This run uses the ASAP7 PDK with modified .lib files. The gates' delay, capacitance and power values were changed, so the results differ from those of the original ASAP7. The other PDK files (.lef, .gds, wire RC) are unchanged.

[src/rtl/fetch_ctrl_pkg.sv]
// rtl/fetch_ctrl_pkg.sv - shared widths and FSM encodings for the fetch control unit
package fetch_ctrl_pkg;

    localparam int MEM_ADDR_WIDTH = 32;
    localparam int WORD_WIDTH     = 32;
    localparam int REG_ADDR_WIDTH = 5;

    typedef enum logic [1:0] {
        FC_RUN      = 2'd0,
        FC_REDIRECT = 2'd1,
        FC_SQUASH   = 2'd2,
        FC_MEM_WAIT = 2'd3
    } fc_state_t;

endpackage

[src/rtl/fetch_ctrl_if.sv]
// rtl/fetch_ctrl_if.sv - control/status bundle between fetch_ctrl and the five-stage datapath
//
// master : fetch_ctrl view (drives stall/flush controls and statistics)
// slave  : datapath view (drives EX/ID/memory status, receives controls)
// Statistics outputs are always present; they read 0 unless
// FETCH_CTRL_STATS_EN is defined when building fetch_ctrl.
interface fetch_ctrl_if
    import fetch_ctrl_pkg::*;
#(
    parameter int addr_width     = MEM_ADDR_WIDTH,
    parameter int reg_addr_width = REG_ADDR_WIDTH
);
    logic                      ex_bch_taken;
    logic [addr_width-1:0]     ex_bch_tgt;
    logic                      ex_is_load;
    logic [reg_addr_width-1:0] ex_rd;
    logic [reg_addr_width-1:0] id_rs1;
    logic [reg_addr_width-1:0] id_rs2;
    logic                      id_rs1_used;
    logic                      id_rs2_used;
    logic                      dmem_busy;

    logic                      pc_en;
    logic                      stall_en;
    logic                      jmp_bch_en;
    logic [addr_width-1:0]     jmp_bch_tgt;
    logic                      ifid_en;
    logic                      idex_bubble;
    logic                      pipe_freeze;

    logic [WORD_WIDTH-1:0]     stat_stall_cyc;
    logic [WORD_WIDTH-1:0]     stat_redirects;

    modport master (
        input  ex_bch_taken, ex_bch_tgt, ex_is_load, ex_rd,
               id_rs1, id_rs2, id_rs1_used, id_rs2_used, dmem_busy,
        output pc_en, stall_en, jmp_bch_en, jmp_bch_tgt,
               ifid_en, idex_bubble, pipe_freeze,
               stat_stall_cyc, stat_redirects
    );

    modport slave (
        output ex_bch_taken, ex_bch_tgt, ex_is_load, ex_rd,
               id_rs1, id_rs2, id_rs1_used, id_rs2_used, dmem_busy,
        input  pc_en, stall_en, jmp_bch_en, jmp_bch_tgt,
               ifid_en, idex_bubble, pipe_freeze,
               stat_stall_cyc, stat_redirects
    );

endinterface

[src/rtl/hazard_detect.sv]
// rtl/hazard_detect.sv - combinational load-use hazard compare
//
// Ports:
//   ex_is_load, ex_rd        : load in EX and its destination register
//   id_rs1/2, id_rs1/2_used  : ID source registers and whether each is read
//   lu_hazard                : ID consumes the result of the load in EX
module hazard_detect
    import fetch_ctrl_pkg::*;
#(
    parameter int reg_addr_width = REG_ADDR_WIDTH
) (
    input  logic                      ex_is_load,
    input  logic [reg_addr_width-1:0] ex_rd,
    input  logic [reg_addr_width-1:0] id_rs1,
    input  logic [reg_addr_width-1:0] id_rs2,
    input  logic                      id_rs1_used,
    input  logic                      id_rs2_used,
    output logic                      lu_hazard
);

    // x0 is hard-wired zero, so a load targeting it never creates a dependency.
    assign lu_hazard = ex_is_load && (ex_rd != '0) &&
                       ((id_rs1_used && (id_rs1 == ex_rd)) ||
                        (id_rs2_used && (id_rs2 == ex_rd)));

endmodule

[src/rtl/fetch_ctrl.sv]
// rtl/fetch_ctrl.sv - pipeline stall/flush controller for the fetch stage and IF/ID, ID/EX registers
//
// Single owner of stall and flush decisions: sequences branch redirects,
// wrong-path squashing, load-use bubbles and data-memory wait freezes.
// Priority: dmem_busy, then taken branch, then load-use hazard.
//
// Ports:
//   clk  : rising-edge clock
//   rst  : asynchronous active-high reset
//   bus  : fetch_ctrl_if.master (EX/ID/memory status in, pipeline controls out)
//
// Optional build macro FETCH_CTRL_STATS_EN: enables the stall-cycle and
// redirect counters; without it both statistics outputs are tied to 0.
module fetch_ctrl
    import fetch_ctrl_pkg::*;
#(
    parameter int addr_width     = MEM_ADDR_WIDTH,
    parameter int reg_addr_width = REG_ADDR_WIDTH,
    parameter int squash_depth   = 2
) (
    input  logic          clk,
    input  logic          rst,
    fetch_ctrl_if.master  bus
);

    localparam int cnt_w = (squash_depth > 1) ? $clog2(squash_depth) : 1;

    fc_state_t             state_q, state_d;
    fc_state_t             ret_q, ret_d;
    fc_state_t             eff_state;
    logic [addr_width-1:0] tgt_q, tgt_d;
    logic [cnt_w-1:0]      cnt_q, cnt_d;

    logic lu_hazard;
    logic branch_accept;
    logic pc_en_c, stall_en_c, jmp_en_c, ifid_en_c, bubble_c, freeze_c;

    hazard_detect #(
        .reg_addr_width (reg_addr_width)
    ) u_hazard_detect (
        .ex_is_load  (bus.ex_is_load),
        .ex_rd       (bus.ex_rd),
        .id_rs1      (bus.id_rs1),
        .id_rs2      (bus.id_rs2),
        .id_rs1_used (bus.id_rs1_used),
        .id_rs2_used (bus.id_rs2_used),
        .lu_hazard   (lu_hazard)
    );

    // On the cycle memory releases, MEM_WAIT behaves exactly like the saved
    // state, so the resumed slot is not delayed by an extra cycle.
    assign eff_state = (state_q == FC_MEM_WAIT) ? ret_q : state_q;

    always_ff @(posedge clk or posedge rst) begin
        if (rst) begin
            state_q <= FC_RUN;
            ret_q   <= FC_RUN;
            tgt_q   <= '0;
            cnt_q   <= '0;
        end else begin
            state_q <= state_d;
            ret_q   <= ret_d;
            tgt_q   <= tgt_d;
            cnt_q   <= cnt_d;
        end
    end

    always_comb begin
        state_d       = state_q;
        ret_d         = ret_q;
        tgt_d         = tgt_q;
        cnt_d         = cnt_q;
        branch_accept = 1'b0;
        pc_en_c       = 1'b1;
        ifid_en_c     = 1'b1;
        stall_en_c    = 1'b0;
        jmp_en_c      = 1'b0;
        bubble_c      = 1'b0;
        freeze_c      = 1'b0;

        if (bus.dmem_busy) begin
            // Whole pipe holds; a branch presented now is re-presented by EX later.
            pc_en_c   = 1'b0;
            ifid_en_c = 1'b0;
            freeze_c  = 1'b1;
            state_d   = FC_MEM_WAIT;
            if (state_q != FC_MEM_WAIT) begin
                ret_d = state_q;
            end
        end else begin
            state_d = eff_state;
            case (eff_state)
                FC_RUN: begin
                    if (bus.ex_bch_taken) begin
                        branch_accept = 1'b1;
                        tgt_d         = bus.ex_bch_tgt;
                        bubble_c      = 1'b1;
                        state_d       = FC_REDIRECT;
                    end else if (lu_hazard) begin
                        pc_en_c   = 1'b0;
                        ifid_en_c = 1'b0;
                        bubble_c  = 1'b1;
                    end
                end
                FC_REDIRECT: begin
                    jmp_en_c   = 1'b1;
                    stall_en_c = 1'b1;
                    cnt_d      = cnt_w'(squash_depth - 1);
                    state_d    = (squash_depth > 1) ? FC_SQUASH : FC_RUN;
                end
                FC_SQUASH: begin
                    stall_en_c = 1'b1;
                    cnt_d      = (cnt_q != '0) ? cnt_q - cnt_w'(1) : '0;
                    state_d    = (cnt_q <= cnt_w'(1)) ? FC_RUN : FC_SQUASH;
                end
                default: begin
                    state_d = FC_RUN;
                end
            endcase
        end

        // Reset wins immediately, abandoning any redirect in flight.
        if (rst) begin
            branch_accept = 1'b0;
            pc_en_c       = 1'b1;
            ifid_en_c     = 1'b1;
            stall_en_c    = 1'b0;
            jmp_en_c      = 1'b0;
            bubble_c      = 1'b0;
            freeze_c      = 1'b0;
        end
    end

    assign bus.pc_en       = pc_en_c;
    assign bus.ifid_en     = ifid_en_c;
    assign bus.stall_en    = stall_en_c;
    assign bus.jmp_bch_en  = jmp_en_c;
    assign bus.jmp_bch_tgt = tgt_q;
    assign bus.idex_bubble = bubble_c;
    assign bus.pipe_freeze = freeze_c;

`ifdef FETCH_CTRL_STATS_EN
    logic [WORD_WIDTH-1:0] stall_cyc_q;
    logic [WORD_WIDTH-1:0] redirects_q;

    always_ff @(posedge clk or posedge rst) begin
        if (rst) begin
            stall_cyc_q <= '0;
            redirects_q <= '0;
        end else begin
            if (!pc_en_c) begin
                stall_cyc_q <= stall_cyc_q + 1'b1;
            end
            if (branch_accept) begin
                redirects_q <= redirects_q + 1'b1;
            end
        end
    end

    assign bus.stat_stall_cyc = stall_cyc_q;
    assign bus.stat_redirects = redirects_q;
`else
    assign bus.stat_stall_cyc = '0;
    assign bus.stat_redirects = '0;
`endif

endmodule

[src/flat_wrapper.sv]
// flat-port wrapper written by rule: the top's interface ports become plain ports
module fetch_ctrl_flat import fetch_ctrl_pkg::*;
#(
    parameter int addr_width     = MEM_ADDR_WIDTH,
    parameter int reg_addr_width = REG_ADDR_WIDTH,
    parameter int squash_depth   = 2
)
  (clk, rst, bus_ex_bch_taken, bus_ex_bch_tgt, bus_ex_is_load, bus_ex_rd, bus_id_rs1, bus_id_rs2, bus_id_rs1_used, bus_id_rs2_used, bus_dmem_busy, bus_pc_en, bus_stall_en, bus_jmp_bch_en, bus_jmp_bch_tgt, bus_ifid_en, bus_idex_bubble, bus_pipe_freeze, bus_stat_stall_cyc, bus_stat_redirects);
  fetch_ctrl_if #(.addr_width(addr_width), .reg_addr_width(reg_addr_width)) bus_i ();
  input  logic clk;
  input  logic rst;
  input wire logic [$bits(bus_i.ex_bch_taken)-1:0] bus_ex_bch_taken;
  input wire logic [$bits(bus_i.ex_bch_tgt)-1:0] bus_ex_bch_tgt;
  input wire logic [$bits(bus_i.ex_is_load)-1:0] bus_ex_is_load;
  input wire logic [$bits(bus_i.ex_rd)-1:0] bus_ex_rd;
  input wire logic [$bits(bus_i.id_rs1)-1:0] bus_id_rs1;
  input wire logic [$bits(bus_i.id_rs2)-1:0] bus_id_rs2;
  input wire logic [$bits(bus_i.id_rs1_used)-1:0] bus_id_rs1_used;
  input wire logic [$bits(bus_i.id_rs2_used)-1:0] bus_id_rs2_used;
  input wire logic [$bits(bus_i.dmem_busy)-1:0] bus_dmem_busy;
  output wire logic [$bits(bus_i.pc_en)-1:0] bus_pc_en;
  output wire logic [$bits(bus_i.stall_en)-1:0] bus_stall_en;
  output wire logic [$bits(bus_i.jmp_bch_en)-1:0] bus_jmp_bch_en;
  output wire logic [$bits(bus_i.jmp_bch_tgt)-1:0] bus_jmp_bch_tgt;
  output wire logic [$bits(bus_i.ifid_en)-1:0] bus_ifid_en;
  output wire logic [$bits(bus_i.idex_bubble)-1:0] bus_idex_bubble;
  output wire logic [$bits(bus_i.pipe_freeze)-1:0] bus_pipe_freeze;
  output wire logic [$bits(bus_i.stat_stall_cyc)-1:0] bus_stat_stall_cyc;
  output wire logic [$bits(bus_i.stat_redirects)-1:0] bus_stat_redirects;
  assign bus_i.ex_bch_taken = bus_ex_bch_taken;
  assign bus_i.ex_bch_tgt = bus_ex_bch_tgt;
  assign bus_i.ex_is_load = bus_ex_is_load;
  assign bus_i.ex_rd = bus_ex_rd;
  assign bus_i.id_rs1 = bus_id_rs1;
  assign bus_i.id_rs2 = bus_id_rs2;
  assign bus_i.id_rs1_used = bus_id_rs1_used;
  assign bus_i.id_rs2_used = bus_id_rs2_used;
  assign bus_i.dmem_busy = bus_dmem_busy;
  assign bus_pc_en = bus_i.pc_en;
  assign bus_stall_en = bus_i.stall_en;
  assign bus_jmp_bch_en = bus_i.jmp_bch_en;
  assign bus_jmp_bch_tgt = bus_i.jmp_bch_tgt;
  assign bus_ifid_en = bus_i.ifid_en;
  assign bus_idex_bubble = bus_i.idex_bubble;
  assign bus_pipe_freeze = bus_i.pipe_freeze;
  assign bus_stat_stall_cyc = bus_i.stat_stall_cyc;
  assign bus_stat_redirects = bus_i.stat_redirects;
  fetch_ctrl #(.addr_width(addr_width), .reg_addr_width(reg_addr_width), .squash_depth(squash_depth)) u_core (.clk(clk), .rst(rst), .bus(bus_i));
endmodule
[config.mk]
export PLATFORM = asap7
export DESIGN_NAME = fetch_ctrl_flat
export DESIGN_NICKNAME = d
export VERILOG_FILES = /design/src/rtl/fetch_ctrl_pkg.sv /design/src/rtl/fetch_ctrl_if.sv /design/src/rtl/hazard_detect.sv /design/src/rtl/fetch_ctrl.sv /design/src/flat_wrapper.sv
export SDC_FILE = /design/constraint.sdc
export NUM_CORES = 1
export LEC_CHECK = 0
export ABC_AREA = 1
export BC_NLDM_LIB_FILES = /design/modified/asap7sc7p5t_AO_RVT_FF_nldm_211120.lib /design/modified/asap7sc7p5t_INVBUF_RVT_FF_nldm_220122.lib /design/modified/asap7sc7p5t_OA_RVT_FF_nldm_211120.lib /design/modified/asap7sc7p5t_SIMPLE_RVT_FF_nldm_211120.lib /design/modified/asap7sc7p5t_SEQ_RVT_FF_nldm_220123.lib
export BUFFER_PORTS_ARGS = -buffer_cell BUFx2_ASAP7_75t_R
export CORE_ASPECT_RATIO = 1.4
export CORE_MARGIN = 1.2
export CORE_UTILIZATION = 50
export CORNER = BC
export DETAILED_ROUTE_END_ITERATION = 16
export PLACE_DENSITY = 0.84
export SLEW_MARGIN = 10
export SYNTH_ARGS = -nofsm -noshare
export SYNTH_HDL_FRONTEND = slang
export SYNTH_SLANG_ARGS = --single-unit
[constraint.sdc]
# times in ps, capacitances in fF
create_clock -name clk -period 380 [get_ports clk]
set_input_delay 19 -clock clk [delete_from_list [all_inputs] [get_ports clk]]
set_output_delay 19 -clock clk [all_outputs]
set_load 2 [all_outputs]
[asap7_excerpts/config.mk]
# From asap7/config.mk (excerpt)
# A value set with ?= is a default, which the design's own settings replace.
export DONT_USE_CELLS          = *x1p*_ASAP7* *xp*_ASAP7*
export DONT_USE_CELLS          += SDF* ICG*
export IO_PLACER_H             ?= M4
export IO_PLACER_V             ?= M5
export PLACE_DENSITY ?= 0.60
export MIN_ROUTING_LAYER       ?= M2
export MIN_CLK_ROUTING_LAYER   ?= M4
export MAX_ROUTING_LAYER       ?= M7
[asap7_excerpts/tech.lef]
# From asap7/lef/asap7_tech_1x_201209.lef (excerpt)
LAYER M1
  TYPE ROUTING ;
  DIRECTION VERTICAL ;
  PITCH 0.036 ;
  WIDTH 0.018 ;
END M1
LAYER M2
  TYPE ROUTING ;
  DIRECTION HORIZONTAL ;
  WIDTH 0.018 ;
  PITCH 0.045 0.036 ;
END M2
LAYER M3
  TYPE ROUTING ;
  DIRECTION VERTICAL ;
  PITCH 0.036 ;
  WIDTH 0.018 ;
END M3
LAYER M4
  TYPE ROUTING ;
  DIRECTION HORIZONTAL ;
  PITCH 0.048 ;
  WIDTH 0.024 ;
END M4
LAYER M5
  TYPE ROUTING ;
  DIRECTION VERTICAL ;
  PITCH 0.048 ;
  WIDTH 0.024 ;
END M5
LAYER M6
  TYPE ROUTING ;
  DIRECTION HORIZONTAL ;
  PITCH 0.064 ;
  WIDTH 0.032 ;
END M6
LAYER M7
  TYPE ROUTING ;
  DIRECTION VERTICAL ;
  PITCH 0.064 ;
  WIDTH 0.032 ;
  TYPE ROUTING ;
  DIRECTION VERTICAL ;
END M7
# From asap7/lef/asap7sc7p5t_28_R_1x_220121a.lef (excerpt)
SITE asap7sc7p5t
  CLASS CORE ;
  SIZE 0.054 BY 0.270 ;
END asap7sc7p5t
[asap7_excerpts/setRC.tcl]
# From asap7/setRC.tcl (excerpt)
# kohm/um and fF/um, for estimates until the routed wires are extracted.
set_layer_rc -layer M2 -resistance 4.62311E-02 -capacitance 1.84542E-01
set_layer_rc -layer M3 -resistance 3.63251E-02 -capacitance 1.53955E-01
set_layer_rc -layer M4 -resistance 2.03083E-02 -capacitance 1.89434E-01
set_layer_rc -layer M5 -resistance 1.93005E-02 -capacitance 1.71593E-01
set_layer_rc -layer M6 -resistance 1.18619E-02 -capacitance 1.76146E-01
set_layer_rc -layer M7 -resistance 1.25311E-02 -capacitance 1.47030E-01
set_wire_rc -signal -resistance 3.23151E-02 -capacitance 1.73323E-01
set_wire_rc -clock -resistance 5.13971E-02 -capacitance 1.44549E-01
[asap7_excerpts/modified/cells.lib]
/* modified .lib (not the original values) */
/* Excerpt of the modified library that the flow read. It holds, for a selection of cell families,
   the type with the most total area after synthesis of run 1. Some cells of the worst setup path
   after layout of run 1 are included. Some of that path's arcs have their delay table, with only
   the index points near the path's slews and loads. Where several tables fit an arc's edges, the
   slowest sets its delay; tables that set no delay on this path are left out. The other tables are
   samples, cut to their first index points. Units and nominal conditions, the same in each file,
   are given once. Other cells, attributes and tables are omitted. */
/* /design/modified/asap7sc7p5t_AO_RVT_FF_nldm_211120.lib (modified) */
library (asap7sc7p5t_AO_RVT_FF_nldm_211120) {
  delay_model : table_lookup;
  capacitive_load_unit (1,ff);
  leakage_power_unit : "1pW";
  time_unit : "1ps";
  voltage_unit : "1V";
  nom_voltage : 0.77;
  lu_table_template (delay_template_7x7_x1) {
    variable_1 : input_net_transition;
    variable_2 : total_output_net_capacitance;
  }
  cell (AO21x2_ASAP7_75t_R) {
    area : 0.10206;
    leakage_power () {
      value : 160.377;
    }
    pin (Y) {
      direction : output;
      function : "(A1 * A2) + (B)";
      timing () {
        related_pin : "A1";
        timing_sense : positive_unate;
        timing_type : combinational;
        cell_rise (delay_template_7x7_x1) {
          index_1 ("5, 10, 20");
          index_2 ("1.44, 2.88, 5.76");
          values ( \
            "16.7785, 19.6133, 24.4974", \
            "17.8162, 20.6504, 25.5282", \
            "19.7697, 22.5985, 27.4779" \
          );
        }
      }
    }
    pin (A1) {
      direction : input;
      capacitance : 0.607242;
      rise_capacitance : 0.607242;
      fall_capacitance : 0.600649;
    }
    pin (A2) {
      direction : input;
      capacitance : 0.622847;
      rise_capacitance : 0.622772;
      fall_capacitance : 0.622847;
    }
    pin (B) {
      direction : input;
      capacitance : 0.623095;
      rise_capacitance : 0.616044;
      fall_capacitance : 0.623095;
    }
  }
}
/* /design/modified/asap7sc7p5t_INVBUF_RVT_FF_nldm_220122.lib (modified) */
library (asap7sc7p5t_INVBUF_RVT_FF_nldm_211120) {
  lu_table_template (delay_template_7x7_x1) {
    variable_1 : input_net_transition;
    variable_2 : total_output_net_capacitance;
  }
  power_lut_template (power_template_7x7_x1) {
    variable_1 : input_transition_time;
    variable_2 : total_output_net_capacitance;
  }
  cell (BUFx2_ASAP7_75t_R) {
    area : 0.0729;
    leakage_power () {
      value : 104.374;
    }
    pin (Y) {
      direction : output;
      function : "A";
      timing () {
        related_pin : "A";
        timing_sense : positive_unate;
        timing_type : combinational;
        cell_rise (delay_template_7x7_x1) {
          index_1 ("5, 10");
          index_2 ("46.08, 92.16");
          values ( \
            "65.3889, 120.019", \
            "66.7651, 121.403" \
          );
        }
        cell_fall (delay_template_7x7_x1) {
          index_1 ("5, 10");
          index_2 ("1.44, 2.88");
          values ( \
            "12.0556, 14.045", \
            "13.5297, 15.5206" \
          );
        }
      }
      internal_power () {
        related_pin : "A";
        rise_power (power_template_7x7_x1) {
          index_1 ("5, 10");
          index_2 ("1.44, 2.88, 5.76");
          values ( \
            "0.232066, 0.242657, 0.253897", \
            "0.22512, 0.234341, 0.245042" \
          );
        }
      }
    }
    pin (A) {
      direction : input;
      capacitance : 0.68668;
      rise_capacitance : 0.68668;
      fall_capacitance : 0.68628;
    }
  }
  cell (INVx1_ASAP7_75t_R) {
    area : 0.04374;
    leakage_power () {
      value : 38.8133;
    }
    pin (Y) {
      direction : output;
      function : "!A";
      timing () {
        related_pin : "A";
        timing_sense : negative_unate;
        timing_type : combinational;
        cell_rise (delay_template_7x7_x1) {
          index_1 ("5, 10, 20");
          index_2 ("0.72, 1.44, 2.88");
          values ( \
            "4.37585, 6.03971, 9.29781", \
            "5.62111, 7.45655, 10.7", \
            "7.38339, 9.82141, 13.6632" \
          );
        }
      }
    }
    pin (A) {
      direction : input;
      capacitance : 0.690553;
      rise_capacitance : 0.690515;
      fall_capacitance : 0.690553;
    }
  }
}
/* /design/modified/asap7sc7p5t_OA_RVT_FF_nldm_211120.lib (modified) */
library (asap7sc7p5t_OA_RVT_FF_nldm_211120) {
  lu_table_template (delay_template_7x7_x1) {
    variable_1 : input_net_transition;
    variable_2 : total_output_net_capacitance;
  }
  power_lut_template (power_template_7x7_x1) {
    variable_1 : input_transition_time;
    variable_2 : total_output_net_capacitance;
  }
  cell (OA21x2_ASAP7_75t_R) {
    area : 0.10206;
    pin (Y) {
      direction : output;
      function : "(A1 * B) + (A2 * B)";
      timing () {
        related_pin : "B";
        timing_sense : positive_unate;
        timing_type : combinational;
        when : "(A1 * A2)";
        cell_fall (delay_template_7x7_x1) {
          index_1 ("5, 10");
          index_2 ("1.44, 2.88");
          values ( \
            "11.2209, 13.0964", \
            "12.7217, 14.574" \
          );
        }
      }
    }
    pin (A1) {
      direction : input;
      capacitance : 0.624541;
      rise_capacitance : 0.616221;
      fall_capacitance : 0.624541;
    }
    pin (A2) {
      direction : input;
      capacitance : 0.654975;
      rise_capacitance : 0.654975;
      fall_capacitance : 0.654905;
    }
    pin (B) {
      direction : input;
      capacitance : 0.642684;
      rise_capacitance : 0.642684;
      fall_capacitance : 0.635545;
    }
  }
  cell (OAI21x1_ASAP7_75t_R) {
    area : 0.11664;
    leakage_power () {
      value : 97.0691;
    }
    pin (Y) {
      direction : output;
      function : "(!A1 * !A2) + (!B)";
      internal_power () {
        related_pin : "B";
        when : "(!A1 * A2)";
        rise_power (power_template_7x7_x1) {
          index_1 ("5, 10");
          index_2 ("0.72, 1.44");
          values ( \
            "0.573864, 0.58496", \
            "0.56057, 0.567265" \
          );
        }
      }
    }
    pin (A1) {
      direction : input;
      capacitance : 1.2516;
      rise_capacitance : 1.2516;
      fall_capacitance : 1.23717;
    }
    pin (A2) {
      direction : input;
      capacitance : 1.08971;
      rise_capacitance : 1.08839;
      fall_capacitance : 1.08971;
    }
    pin (B) {
      direction : input;
      capacitance : 1.39268;
      rise_capacitance : 1.39205;
      fall_capacitance : 1.39268;
    }
  }
}
/* /design/modified/asap7sc7p5t_SIMPLE_RVT_FF_nldm_211120.lib (modified) */
library (asap7sc7p5t_SIMPLE_RVT_FF_nldm_250407) {
  lu_table_template (delay_template_7x7) {
    variable_1 : input_net_transition;
    variable_2 : total_output_net_capacitance;
  }
  cell (AND2x2_ASAP7_75t_R) {
    area : 0.08748;
    cell_leakage_power : 122.462;
    leakage_power () {
      value : 122.462;
    }
    pin (Y) {
      direction : output;
      function : "(A * B)";
      timing () {
        related_pin : "B";
        timing_sense : positive_unate;
        timing_type : combinational;
        cell_fall (delay_template_7x7) {
          index_1 ("40, 80");
          index_2 ("1.44, 2.88");
          values ( \
            "29.0029, 31.9168", \
            "37.3674, 40.5075" \
          );
        }
      }
    }
    pin (A) {
      direction : input;
      capacitance : 0.542906;
      rise_capacitance : 0.542906;
      fall_capacitance : 0.532067;
    }
    pin (B) {
      direction : input;
      capacitance : 0.553931;
      rise_capacitance : 0.553093;
      fall_capacitance : 0.553931;
    }
  }
  cell (NAND2x1_ASAP7_75t_R) {
    area : 0.08748;
    cell_leakage_power : 120.488;
    leakage_power () {
      value : 120.488;
    }
    pin (Y) {
      direction : output;
      function : "(!A) + (!B)";
      timing () {
        related_pin : "A";
        timing_sense : negative_unate;
        timing_type : combinational;
        cell_rise (delay_template_7x7) {
          index_1 ("5, 10");
          index_2 ("0.72, 1.44");
          values ( \
            "7.44474, 9.36691", \
            "9.01822, 10.9519" \
          );
        }
      }
    }
    pin (A) {
      direction : input;
      capacitance : 1.30557;
      rise_capacitance : 1.30557;
      fall_capacitance : 1.26483;
    }
    pin (B) {
      direction : input;
      capacitance : 1.30747;
      rise_capacitance : 1.30552;
      fall_capacitance : 1.30747;
    }
  }
  cell (NOR2x1_ASAP7_75t_R) {
    area : 0.08748;
    pin (Y) {
      direction : output;
      function : "(!A * !B)";
      timing () {
        related_pin : "A";
        timing_sense : negative_unate;
        timing_type : combinational;
        cell_fall (delay_template_7x7) {
          index_1 ("80, 160");
          index_2 ("2.88, 5.76");
          values ( \
            "33.3418, 45.8077", \
            "43.7011, 60.1534" \
          );
        }
      }
    }
    pin (A) {
      direction : input;
      capacitance : 1.22017;
      rise_capacitance : 1.17908;
      fall_capacitance : 1.22017;
    }
    pin (B) {
      direction : input;
      capacitance : 1.23669;
      rise_capacitance : 1.23669;
      fall_capacitance : 1.2345;
    }
  }
  cell (NOR3x1_ASAP7_75t_R) {
    area : 0.16038;
    cell_leakage_power : 106.186;
    leakage_power () {
      value : 106.186;
    }
    pin (Y) {
      direction : output;
      function : "(!A * !B * !C)";
    }
    pin (A) {
      direction : input;
      capacitance : 1.60746;
      rise_capacitance : 1.60746;
      fall_capacitance : 1.60218;
    }
    pin (B) {
      direction : input;
      capacitance : 1.56407;
      rise_capacitance : 1.50889;
      fall_capacitance : 1.56407;
    }
    pin (C) {
      direction : input;
      capacitance : 1.52006;
      rise_capacitance : 1.45888;
      fall_capacitance : 1.52006;
    }
  }
  cell (OR2x2_ASAP7_75t_R) {
    area : 0.08748;
    cell_leakage_power : 174.082;
    leakage_power () {
      value : 174.082;
    }
    pin (Y) {
      direction : output;
      function : "(A) + (B)";
      timing () {
        related_pin : "A";
        timing_sense : positive_unate;
        timing_type : combinational;
        cell_rise (delay_template_7x7) {
          index_1 ("5, 10, 20");
          index_2 ("1.44, 2.88");
          values ( \
            "17.7118, 20.6324", \
            "19.6471, 22.5601", \
            "23.2945, 26.2074" \
          );
        }
      }
    }
    pin (A) {
      direction : input;
      capacitance : 0.72339;
      rise_capacitance : 0.707504;
      fall_capacitance : 0.72339;
    }
    pin (B) {
      direction : input;
      capacitance : 0.720773;
      rise_capacitance : 0.720773;
      fall_capacitance : 0.720053;
    }
  }
  cell (TIEHIx1_ASAP7_75t_R) {
    area : 0.04374;
    cell_leakage_power : 0.994573;
    leakage_power () {
      value : 0.994573;
    }
    pin (H) {
      direction : output;
      function : "1";
    }
  }
  cell (XNOR2x2_ASAP7_75t_R) {
    area : 0.16038;
    cell_leakage_power : 191.413;
    leakage_power () {
      value : 191.413;
    }
    pin (Y) {
      direction : output;
      function : "(A * B) + (!A * !B)";
      timing () {
        related_pin : "A";
        timing_sense : non_unate;
        timing_type : combinational;
        cell_rise (delay_template_7x7) {
          index_1 ("5, 10, 20");
          index_2 ("1.44, 2.88, 5.76");
          values ( \
            "14.1, 15.6418, 18.41", \
            "14.8857, 16.4312, 19.1965", \
            "16.2608, 17.8043, 20.5768" \
          );
        }
      }
    }
    pin (A) {
      direction : input;
      capacitance : 1.23375;
      rise_capacitance : 1.22645;
      fall_capacitance : 1.23375;
    }
    pin (B) {
      direction : input;
      capacitance : 1.15635;
      rise_capacitance : 1.15635;
      fall_capacitance : 1.04677;
    }
  }
}
/* /design/modified/asap7sc7p5t_SEQ_RVT_FF_nldm_220123.lib (modified) */
library (asap7sc7p5t_SEQ_RVT_FF_nldm_220123) {
  lu_table_template (delay_template_7x7) {
    variable_1 : input_net_transition;
    variable_2 : total_output_net_capacitance;
  }
  power_lut_template (passive_power_template_7x1) {
    variable_1 : input_transition_time;
  }
  cell (DFFASRHQNx1_ASAP7_75t_R) {
    area : 0.37908;
    leakage_power () {
      value : 366.088;
    }
    pin (QN) {
      direction : output;
      function : "IQN";
      timing () {
        related_pin : "CLK";
        timing_sense : non_unate;
        timing_type : rising_edge;
        cell_rise (delay_template_7x7) {
          index_1 ("5, 10, 20");
          index_2 ("0.72, 1.44, 2.88");
          values ( \
            "30.6634, 33.5949, 38.4335", \
            "31.921, 34.8608, 39.7017", \
            "34.1684, 37.1086, 41.9491" \
          );
        }
      }
    }
    pin (CLK) {
      direction : input;
      capacitance : 0.608814;
      rise_capacitance : 0.608814;
      fall_capacitance : 0.608579;
      internal_power () {
        when : "(!D * !RESETN * !SETN * !QN)";
        rise_power (passive_power_template_7x1) {
          index_1 ("5, 10, 20");
          values ( \
            "0.30105, 0.296694, 0.292475" \
          );
        }
      }
    }
    pin (D) {
      direction : input;
      capacitance : 0.754349;
      rise_capacitance : 0.754349;
      fall_capacitance : 0.750818;
    }
    pin (RESETN) {
      direction : input;
      capacitance : 0.97152;
      rise_capacitance : 0.97152;
      fall_capacitance : 0.968367;
    }
    pin (SETN) {
      direction : input;
      capacitance : 1.409;
      rise_capacitance : 1.40615;
      fall_capacitance : 1.409;
    }
    ff (IQN,IQNN) {
      clear : "!SETN";
      clocked_on : "CLK";
      next_state : "!D";
      preset : "!RESETN";
    }
  }
}
Results with the modified .lib:
# The excerpt's cells in the synthesized netlist of run 1
# synth_cell_usage
lib_cell,n,area_um2
DFFASRHQNx1,36,13.647
OAI21x1,67,7.815
BUFx2,70,5.103
INVx1,72,3.149
XNOR2x2,10,1.604
NAND2x1,10,0.875
NOR3x1,2,0.321
OA21x2,3,0.306
AO21x2,2,0.204
NOR2x1,2,0.175
AND2x2,1,0.087
OR2x2,1,0.087
TIEHIx1,1,0.044
other types (11),19,2.100
total,296,35.517

# Worst setup path after layout of run 1, arc by arc
# Loads are pin plus wire capacitance. Wire resistance can move a delay away from a plain table lookup.
# layout_path_start
kind,input to output
input_arrival_ps,19.0
# layout_arcs
lib_cell,pins,edge_in_out,wire_delay_in_ps,input_transition_ps,fanout,load_fF,arc_delay_ps
BUFx2,A -> Y,rise -> rise,0.1,0.2,35,49.48,59.4
NOR2x1,A -> Y,rise -> fall,4.1,150.3,3,3.57,46.2
AND2x2,B -> Y,fall -> fall,0.3,56.7,1,0.70,30.9
OA21x2,B -> Y,fall -> fall,0.1,8.8,1,0.72,11.4
BUFx2,A -> Y,fall -> fall,0.1,5.8,1,2.17,13.2
# layout_capture
t_arrival_ps,184.9
t_required_ps,361.0
setup_slack_ps,176.1

Results with the modified .lib:
==> results of run 1 <==
## stage by stage
stage          area [sq um]  utilization, %  setup slack, ps  hold slack [ps]
4_1_cts               46.20           67.20            173.1          0.01713
3_3_place_gp          43.00           62.53            173.6            30.87
5_1_grt               46.57           67.73            167.5          0.01783
3_5_place_dp          43.00           62.53            173.4            31.13
6_report              46.57           67.73            176.1           0.8994
2_1_floorplan         39.80               -            193.9            20.08
## sequential cells by signal, indices dropped and copies added (netlist names)
| signal | count |
|---|---|
| u_core.bus.jmp_bch_tgt | 32 |
| u_core.ret_q | 2 |
| u_core.state_q | 2 |
## logic make-up (layout without fill, tap and decap cells)
| kind of cell | count (synthesis) | in the layout | synth area share (%) |
|---|---|---|---|
| AO/OA/AOI/OAI | 75 | 75 | 24.26 |
| AND/OR/NAND/NOR | 22 | 22 | 6.732 |
| flip-flops | 36 | 36 | 38.42 |
| XOR/XNOR | 10 | 10 | 4.516 |
| other | 2 | 100 | 0.2463 |
| buffers and inverters | 151 | 214 | 25.82 |
## cells in the final DEF, fill, tap and decap left out
cell type,instances
DFFASRHQNx1,36
INVx1,72
INVx4,2
OA21x2,3
OR2x2,1
NOR3x1,2
XNOR2x2,10
BUFx4f,1
OR3x1,1
INVx2,1
BUFx3,2
INVx3,1
AND2x2,1
NOR2x1,2
NAND2x1,10
AOI21x1,1
BUFx2,134
NAND2x2,3
NAND3x1,2
TIELOx1,64
BUFx16f,1
AO21x1,2
OAI21x1,67
AO21x2,2
TIEHIx1,36
## worst min path at each step
stage / from / to / slack (ps) / cells after the start
floorplan: bus_ex_bch_tgt[0] / u_core.bus.jmp_bch_tgt[0] / 20 / 2
global placement: bus_ex_bch_tgt[28] / u_core.bus.jmp_bch_tgt[28] / 31 / 3
detailed placement: bus_ex_bch_tgt[31] / u_core.bus.jmp_bch_tgt[31] / 31 / 3
CTS: bus_ex_bch_tgt[2] / u_core.bus.jmp_bch_tgt[2] / 0.02 / 4
global route: bus_ex_bch_tgt[29] / u_core.bus.jmp_bch_tgt[29] / 0.02 / 4
finish: bus_ex_bch_tgt[29] / u_core.bus.jmp_bch_tgt[29] / 0.9 / 4
## cell type report
type                    count  area (sq um)
flip-flops and latches     36         13.65
well taps                  72         2.100
multi-input cells         107         12.61
tie cells                 100         4.374
repair buffers            130         9.506
inverters                  76         3.455
clock buffers               8        0.8748
fillers                   395         22.19
## worst max-delay path: stages
cell	delay, ps
BUFx2	59
NOR2x1	46
AND2x2	31
OA21x2	11
BUFx2	13
## power groups by stage
stage | clock, mW | sequential (mW) | combinational, mW
2_1_floorplan | 0 | 0.204 | 0.249
3_3_place_gp | 0 | 0.205 | 0.319
3_5_place_dp | 0 | 0.206 | 0.323
4_1_cts | 0.110 | 0.202 | 0.332
5_1_grt | 0.113 | 0.204 | 0.349
6_report | 0.109 | 0.202 | 0.330
## cells in the mapped netlist (all sizes together)
library cell and count:
NOR3 2, OA21 3, NAND3 2, AOI21 1
BUF 75, AND2 1, OAI21 67, OR2 1
NAND2 13, OR3 1, INV 76, TIELO 1
XNOR2 10, NOR2 2, DFFASRHQN 36, AO21 4
TIEHI 1
## metal layers
layer	up-vias	global-route usage [%]	routed length, microns
M7	-	0	0
M6	0	0	0
M5	0	3.856	62
M4	71	5.823	134
M3	226	16.57	357
M2	1300	12.90	201
M1	1034	-	-
## repair_timing
| action | in CTS | in global routing |
|---|---|---|
| hold endpoints to repair | 32 | 5 |
| resized for setup | 0 | 0 |
| hold buffers | 32 | 5 |
==> reports/summary.txt, run 1 <==
Die footprint - 117.8 sq um
Tightest Pin Transition - 157.0 ps
Power share of the clock group - 17.0%
Final max-slew violation count - 0
ANT cells - 0
Unrepaired setup endpoints after global routing - false
Synth top area cells - DFFASRHQNx1 (38%), OAI21x1 (22%), BUFx2 (14%)
Type of origin of the critical path - input pin
Yosys top cell by area - DFFASRHQNx1
Core Area - 68.76 sq um
Setup tns final - 0 ps
Routability Congestion - 0.5378
Maxcap violations - 0
Vias per cell - 4.974
Final Hold Fails - 0
Placed cell count - 484
Via count - 2631
R2R depth - 8
First-pass GRT wire length - 1211 microns
Worst Setup End Kind - output port
Worst setup path end - bus_stall_en
P per Cell Area - 13760 nW/um^2
Synthesis Warnings - 1
Area grow syn2layout - 31.12%
Die Y - 12.37 microns
CTS Sinks - 36
DRT iter0 DRCs - 44
Register area share after synthesis - 38.42%
Num ports - 156
Residual DRC - 0
Total power - 0.6407 mW
FF-to-FF Start - u_core.state_q[0]
Fmax - 4904 MHz
DR WL/cell - 1.429 microns
CTS tree - done
Cells after Synth - 296
Site Rows - 36
Reg clk slew, reported paths - 26 ps
WS Path Type - in -> out
Sequential share of power - 31.5%
Initial Utilization - 51.65%
Status - finished, final reports clean
Share of cells above drive strength 1 - 35.45%
Post-Syn Area - 35.52 sq um
Post-route minimum period - 203.9 ps
Total CTS buffers - 5
Setup Buffers After CTS - 0
RR Endpoint - u_core.bus.jmp_bch_tgt[20]
Internal - 0.3752 mW
Fin Clk Skew - 3.379 ps
Gate power share - 51.6%
DR pass1 iterations - 2
Root Driver - BUFx2
Post-DRT Antenna Nets - 0
Worst skew pair latency - 36 ps
Slew headroom - 50.94%
Crit Path Max Fanout - 35
HP Class - in -> reg
Post-DP HPWL - 608.1 microns
Worst Setup SP - bus_dmem_busy
Flop2flop setup slack - 181 ps
Switch share - 41.43%
Detailed Route WL - 756 microns
Arrival time at the worst endpoint - 185 ps
H-tree levels - 2
Net switching power - 0.2654 mW
Leak - 26.31 nW
Period utilisation layout - 53.66%
Die Width - 9.523 microns
Non-Filler Instances - 529
Req. time, crit path - 361 ps
Syn_area_per_cell - 0.1200 sq um
Final #Nets - 510
Number of global-route vias before repair - 2797
Top-area cell type share of the netlist area - 38.42%
Synthesis-stage register bit count - 36
Cell variety after synth - 24
Port Buffers - 91
Largest net degree at the start of global routing - 38
Longest Clk Path Bufs - 2
Total grt overflow - 0
Peak supply drop - 2.927 mV
Final setup violation count - 0
Total global-route track usage - 7.954%
Power figures use the tool's default switching activity.
==> inputs of run 2 (changes only) <==
Settings changed: CORE_UTILIZATION 50 to 47, PLACE_DENSITY 0.84 to 0.8.
Clock period 380 ps to 200 ps, I/O delays scaled along.
Results with the modified .lib:
==> run 2 against run 1 <==
Cell area rose by 5.4%; global-route usage about the same; sequential share of layout area shrank 1.5 points; wire length grew 4.0%; sequential cell count did not move; final cell count grew 6.8%; first-iteration DRC count decreased by 55%; die area is 4.9% higher; utilization shrank 0.36 points; sequential power rose by 90%.
==> reports/summary.txt, run 2 (synthesis gave the netlist of run 1 again) <==
Status - finished, final reports clean
Post-DP HPWL - 608 microns (about the same)
Residual DRC - 0 (unchanged)
Maxcap violations - 0 (unchanged)
Commonest non-fill, non-tap cells in the layout - BUFx2 (165), INVx1 (72), OAI21x1 (67)
DRT iter0 DRCs - 20 (-55%)
Post-DRT Antenna Nets - 0 (unchanged)
P per Cell Area - 24350 nW/um^2 (+77%)
DR WL/cell - 1.391 microns (-2.7%)
Arrival time at the worst endpoint - 172 ps (-13 ps)
WS Path Type - reg -> out
Detailed Route WL - 786 microns (+4.0%)
Die Y - 12.68 microns (+2.5%)
Num ports - 156 (unchanged)
Tightest Pin Transition - 85.02 ps (-71.96 ps)
Total global-route track usage - 8.000% (+0.046 points)
Largest net degree at the start of global routing - 37 (-2.6%)
Leak - 28.27 nW (+7.4%)
Period utilisation layout - 91.12%
Type of origin of the critical path - flip-flop
Area grow syn2layout - 38.14%
Non-Filler Instances - 565 (+6.8%)
Final setup violation count - 0 (unchanged)
Longest Clk Path Bufs - 2 (unchanged)
Fmax - 5487 MHz
Req. time, crit path - 190 ps (-171 ps)
Via count - 2767 (+5.2%)
R2R depth - 8 (unchanged)
Worst skew pair latency - 37 ps (about the same)
RR Endpoint - u_core.bus.jmp_bch_tgt[9]
Placed cell count - 488 (+0.83%)
Resized Gates After CTS - 0 (unchanged)
Initial Utilization - 48.77% (-2.9 points)
CTS tree - done
Core Area - 72.83 sq um (+5.9%)
Hold Path Sink - u_core.bus.jmp_bch_tgt[16]
Fin Clk Skew - 3.191 ps (-0.1878 ps)
Worst Setup End Kind - output port
Routability Congestion - 0.5214 (-3.0%)
Port Buffers - 91 (unchanged)
Commonest non-fill, non-tap cell in the layout - BUFx2
Vias per cell - 4.897 (-1.5%)
Final Hold Fails - 0 (unchanged)
WL M2 - 245 microns (+22%)
Hold Startpoint - bus_ex_bch_tgt[16]
Highest routed layer - M5
Flop2flop setup slack - 26 ps (-154 ps)
Peak supply drop - 5.703 mV (+95%)
Slew headroom - 73.43% (+22 points)
HP Class - in -> reg
Crit Path Max Fanout - 4 (-89%)
Unrepaired setup endpoints after global routing - false
Site Rows - 37 (+2.8%)
CTS Sinks - 36 (unchanged)
Number of global-route vias before repair - 2846 (+1.8%)
H-tree levels - 2 (unchanged)
Largest register FFs - 32 (unchanged)
M3 WL - 372 microns (+4.2%)
Root Driver - BUFx2
M4 WL - 105 microns (-22%)
DR pass1 iterations - 3 (+1)
FF-to-FF Start - u_core.state_q[0]
Share of cells above drive strength 1 - 39.92% (+4.5 points)
Reg clk slew, reported paths - 25 ps (about the same)
Total power - 1.195 mW (+86%)
Die Width - 9.746 microns (+2.3%)
Final #Nets - 544 (+6.7%)
First-pass GRT wire length - 1292 microns (+6.7%)
Total CTS buffers - 5 (unchanged)
Setup tns final - 0 ps (unchanged)
Hold WS - 2.664 ps (+1.765 ps)
Final max-slew violation count - 0 (unchanged)
ANT cells - 0 (unchanged)
Die footprint - 123.6 sq um (+4.9%)
Post-route minimum period - 182.2 ps
Total grt overflow - 0 (unchanged)
WHS Path Cells - 5 (+1)
Final core utilization - 67.37% (-0.36 points)
==> run 2: where the power goes <==
part	switching, mW	internal (mW)
clock	0.106	0.0631
combinational	0.369	0.273
sequential	0.0320	0.351
total	0.507	0.687
==> run 2: critical path, stage by stage, from the launching register on <==
cell	delay, ps
DFFASRHQNx1	40
INVx2	7
AO21x2	28
NAND2x2	13
INVx4	8
NAND3x1	10
OAI21x1	7
INVx1	7
BUFx2	14
==> run 2: worst max-delay path by stage <==
stage | from | end | cells after the start
4_1_cts | u_core.state_q[0] | bus_pc_en | 8
3_3_place_gp | u_core.state_q[0] | u_core.bus.jmp_bch_tgt[28] | 8
6_report | u_core.state_q[0] | bus_pc_en | 8
3_5_place_dp | u_core.state_q[0] | u_core.bus.jmp_bch_tgt[13] | 8
5_1_grt | u_core.state_q[0] | bus_pc_en | 8
2_1_floorplan | rst | bus_pc_en | 5
==> run 2: repair_timing <==
item,CTS,global route
endpoints found under the hold margin,33,4
setup buffers,0,0
hold buffers,65,4
==> run 2: final cells by class <==
| cell class | count | area, sq um |
|---|---|---|
| Fill cell | 404 | 23.77 |
| Sequential cell | 36 | 13.65 |
| Multi-Input combinational cell | 107 | 12.61 |
| Timing Repair Buffer | 164 | 12.13 |
| Tie cell | 100 | 4.374 |
| Inverter | 76 | 3.455 |
| Tap cell | 74 | 2.158 |
| Clock buffer | 7 | 0.5978 |
| Clock inverter | 1 | 0.08748 |
==> run 2: routing by layer <==
metal  up-vias  track usage (%)
M5           0            4.055
M6           0                0
M4          75            5.212
M2        1379            14.17
M3         211            15.98
M7           -                0
M1        1102                -
==> run 2: stage by stage <==
step,area [sq um],setup WS [ps]
3_5_place_dp,43.35,32.07
6_report,49.06,17.76
3_3_place_gp,43.35,34.22
5_1_grt,49.06,7.601
2_1_floorplan,39.80,31.85
4_1_cts,48.77,15.73
==> inputs of run 3 (changes only) <==
Settings changed: RECOVER_POWER set to 100.
Results with the modified .lib:
==> run 3 against run 2 <==
Setup slack got worse by 4.3 ps; sequential cell count unchanged; utilization decreased by 0.24 points; critical endpoint is now u_core.bus.jmp_bch_tgt[9]; non-clock buffer count unchanged; global-route usage unchanged; critical path depth unchanged; via count increased by 0.22%.
==> reports/summary.txt, run 3 (synthesis gave the netlist of run 1 again) <==
Status - finished, final reports clean
Num ports - 156 (unchanged)
Crit Path Max Fanout - 32 (+28)
Post-DRT Antenna Nets - 0 (unchanged)
Net switching power - 0.5045 mW (-0.56%)
Hold WS - 2.672 ps (+0.008220 ps)
Longest Clk Path Bufs - 2 (unchanged)
Final max-slew violation count - 0 (unchanged)
CP max stage delay - 38 ps (-2 ps)
Commonest non-fill, non-tap cell in the layout - BUFx2
CP Cell Sequence - INVx1 -> AO21x2 -> NAND2x1 -> INVx4 -> NAND2x1 -> BUFx6f -> OAI21x1 -> OAI21x1
Setup tns final - 0 ps (unchanged)
Post-route minimum period - 186.6 ps (+4.333 ps)
Switch share - 42.37% (-0.10 points)
Final setup violation count - 0 (unchanged)
Worst skew pair latency - 37 ps (about the same)
CTS Sinks - 36 (unchanged)
Site Rows - 37 (unchanged)
Leak - 27.93 nW (-1.2%)
CTS tree - done
Total global-route track usage - 8.000% (unchanged)
Total grt overflow - 0 (unchanged)
Arrival time at the worst endpoint - 212 ps (+39 ps)
Die Width - 9.746 microns (unchanged)
WS Path Type - reg -> reg
Setup Buffers After CTS - 0 (unchanged)
Root Driver - BUFx2
Worst Setup End Kind - flip-flop
Port Buffers - 91 (unchanged)
Residual DRC - 0 (unchanged)
ANT cells - 0 (unchanged)
P per Cell Area - 24360 nW/um^2 (about the same)
Power share of the clock group - 14.2% (about the same)
Req. time, crit path - 225 ps (+35 ps)
Number of buffers and inverters on the critical path - 3 (-1)
Unrepaired setup endpoints after global routing - false
HP Class - in -> reg
H-tree levels - 2 (unchanged)
Peak supply drop - 5.704 mV (about the same)
Slew headroom - 61.75% (-12 points)
CP max stage cell - DFFASRHQNx1
Vias per cell - 4.908 (+0.22%)
Tightest Pin Transition - 122.4 ps (+37.39 ps)
Area grow syn2layout - 37.64%
Via count - 2773 (+0.22%)
Maxcap violations - 0 (unchanged)
DR WL/cell - 1.391 microns (unchanged)
Sequential share of power - 32.2% (about the same)
First-pass GRT wire length - 1292 microns (unchanged)
Resized Gates After CTS - 0 (unchanged)
CP top delay family - buffers and inverters
Type of origin of the critical path - flip-flop
Initial Utilization - 48.77% (unchanged)
Reg clk slew, reported paths - 25 ps (about the same)
Commonest non-fill, non-tap cells in the layout - BUFx2 (166), INVx1 (74), OAI21x1 (67)
DR pass1 iterations - 4 (+1)
Core Area - 72.83 sq um (unchanged)
Fmax - 5360 MHz (-2.3%)
Die Y - 12.68 microns (unchanged)
Share of cells above drive strength 1 - 39.10% (-0.81 points)
Gate power share - 53.6% (-0.2 points)
Routability Congestion - 0.5214 (unchanged)
Fin Clk Skew - 3.193 ps (+0.001750 ps)
Total CTS buffers - 5 (unchanged)
Internal - 0.6863 mW (-0.15%)
Period utilisation layout - 93.29% (+2.2 points)
DRT iter0 DRCs - 21 (+5.0%)
Die footprint - 123.6 sq um (unchanged)
Post-DP HPWL - 608 microns (unchanged)
Detailed Route WL - 786 microns (unchanged)
Final Hold Fails - 0 (unchanged)
Final #Nets - 544 (unchanged)
Largest net degree at the start of global routing - 37 (unchanged)
Number of global-route vias before repair - 2846 (unchanged)
Largest register FFs - 32 (unchanged)
## run 3: cell types whose count changed in the layout (fill, tap and decap cells not counted)
cell / before / now
INVx3: 1 / 0
INVx2: 1 / 0
NAND2x2: 3 / 1
BUFx3: 2 / 1
INVx1: 72 / 74
BUFx2: 165 / 166
NAND2x1: 10 / 12
## run 3: cell type report
type	count	area (sq um)
Tie cell	100	4.374
Clock inverter	1	0.08748
Multi-Input combinational cell	107	12.50
Fill cell	408	23.94
Sequential cell	36	13.65
Timing Repair Buffer	164	12.12
Clock buffer	7	0.5978
Inverter	76	3.412
Tap cell	74	2.158
## run 3: stage by stage
step	worst slack, ps	util [%]	cell area (sq um)	power [mW]	instances
global placement	34.22	59.52	43.35	0.9973	488
detailed placement	32.07	59.52	43.35	1.006	488
finish	13.43	67.13	48.89	1.191	565
floorplan	31.85	-	39.80	0.8607	394
global route	4.185	67.13	48.89	1.247	565
CTS	15.73	66.97	48.77	1.204	561
## run 3: worst paths after layout
check | cells after the start | from | end | slack [ps]
setup / recovery | 8 | u_core.state_q[0] | u_core.bus.jmp_bch_tgt[9] | 13
hold / removal | 5 | bus_ex_bch_tgt[16] | u_core.bus.jmp_bch_tgt[16] | 3
setup reg to reg | 8 | u_core.state_q[0] | u_core.bus.jmp_bch_tgt[9] | 13
hold reg to reg | 3 | u_core.bus.jmp_bch_tgt[27] | u_core.bus.jmp_bch_tgt[27] | 38
max in group asynchronous | 3 | rst | u_core.bus.jmp_bch_tgt[9] | 154
min in group asynchronous | 3 | rst | u_core.ret_q[1] | 21
## run 3: layer usage
layer	GRT usage (%)	share of wire [%]	routed length [microns]	up-vias
M1	-	-	-	1102
M3	15.98	47	373	214
M5	4.055	7.9	62	0
M7	0	0	0	-
M2	14.17	31	246	1382
M4	5.212	13	104	75
M6	0	0	0	0
## run 3: power groups by stage
stage          sequential, mW  clock (mW)  combinational, mW
6_report                0.383       0.169              0.639
5_1_grt                 0.389       0.184              0.674
4_1_cts                 0.383       0.176              0.645
3_5_place_dp            0.391           0              0.615
3_3_place_gp            0.389           0              0.608
2_1_floorplan           0.388           0              0.473
## run 3: repair_timing
item                                    CTS  global route
endpoints found under the hold margin    33             4
hold buffers                             65             4
endpoints found under the setup margin    0             0
## run 3: worst reg2reg max path, delay by kind of cell (launching register included)
kind | cells | stage delay (ps)
AND/OR/NAND/NOR | 2 | 38
AO/OA/AOI/OAI | 3 | 53
flip-flops | 1 | 38
buffers and inverters | 3 | 46
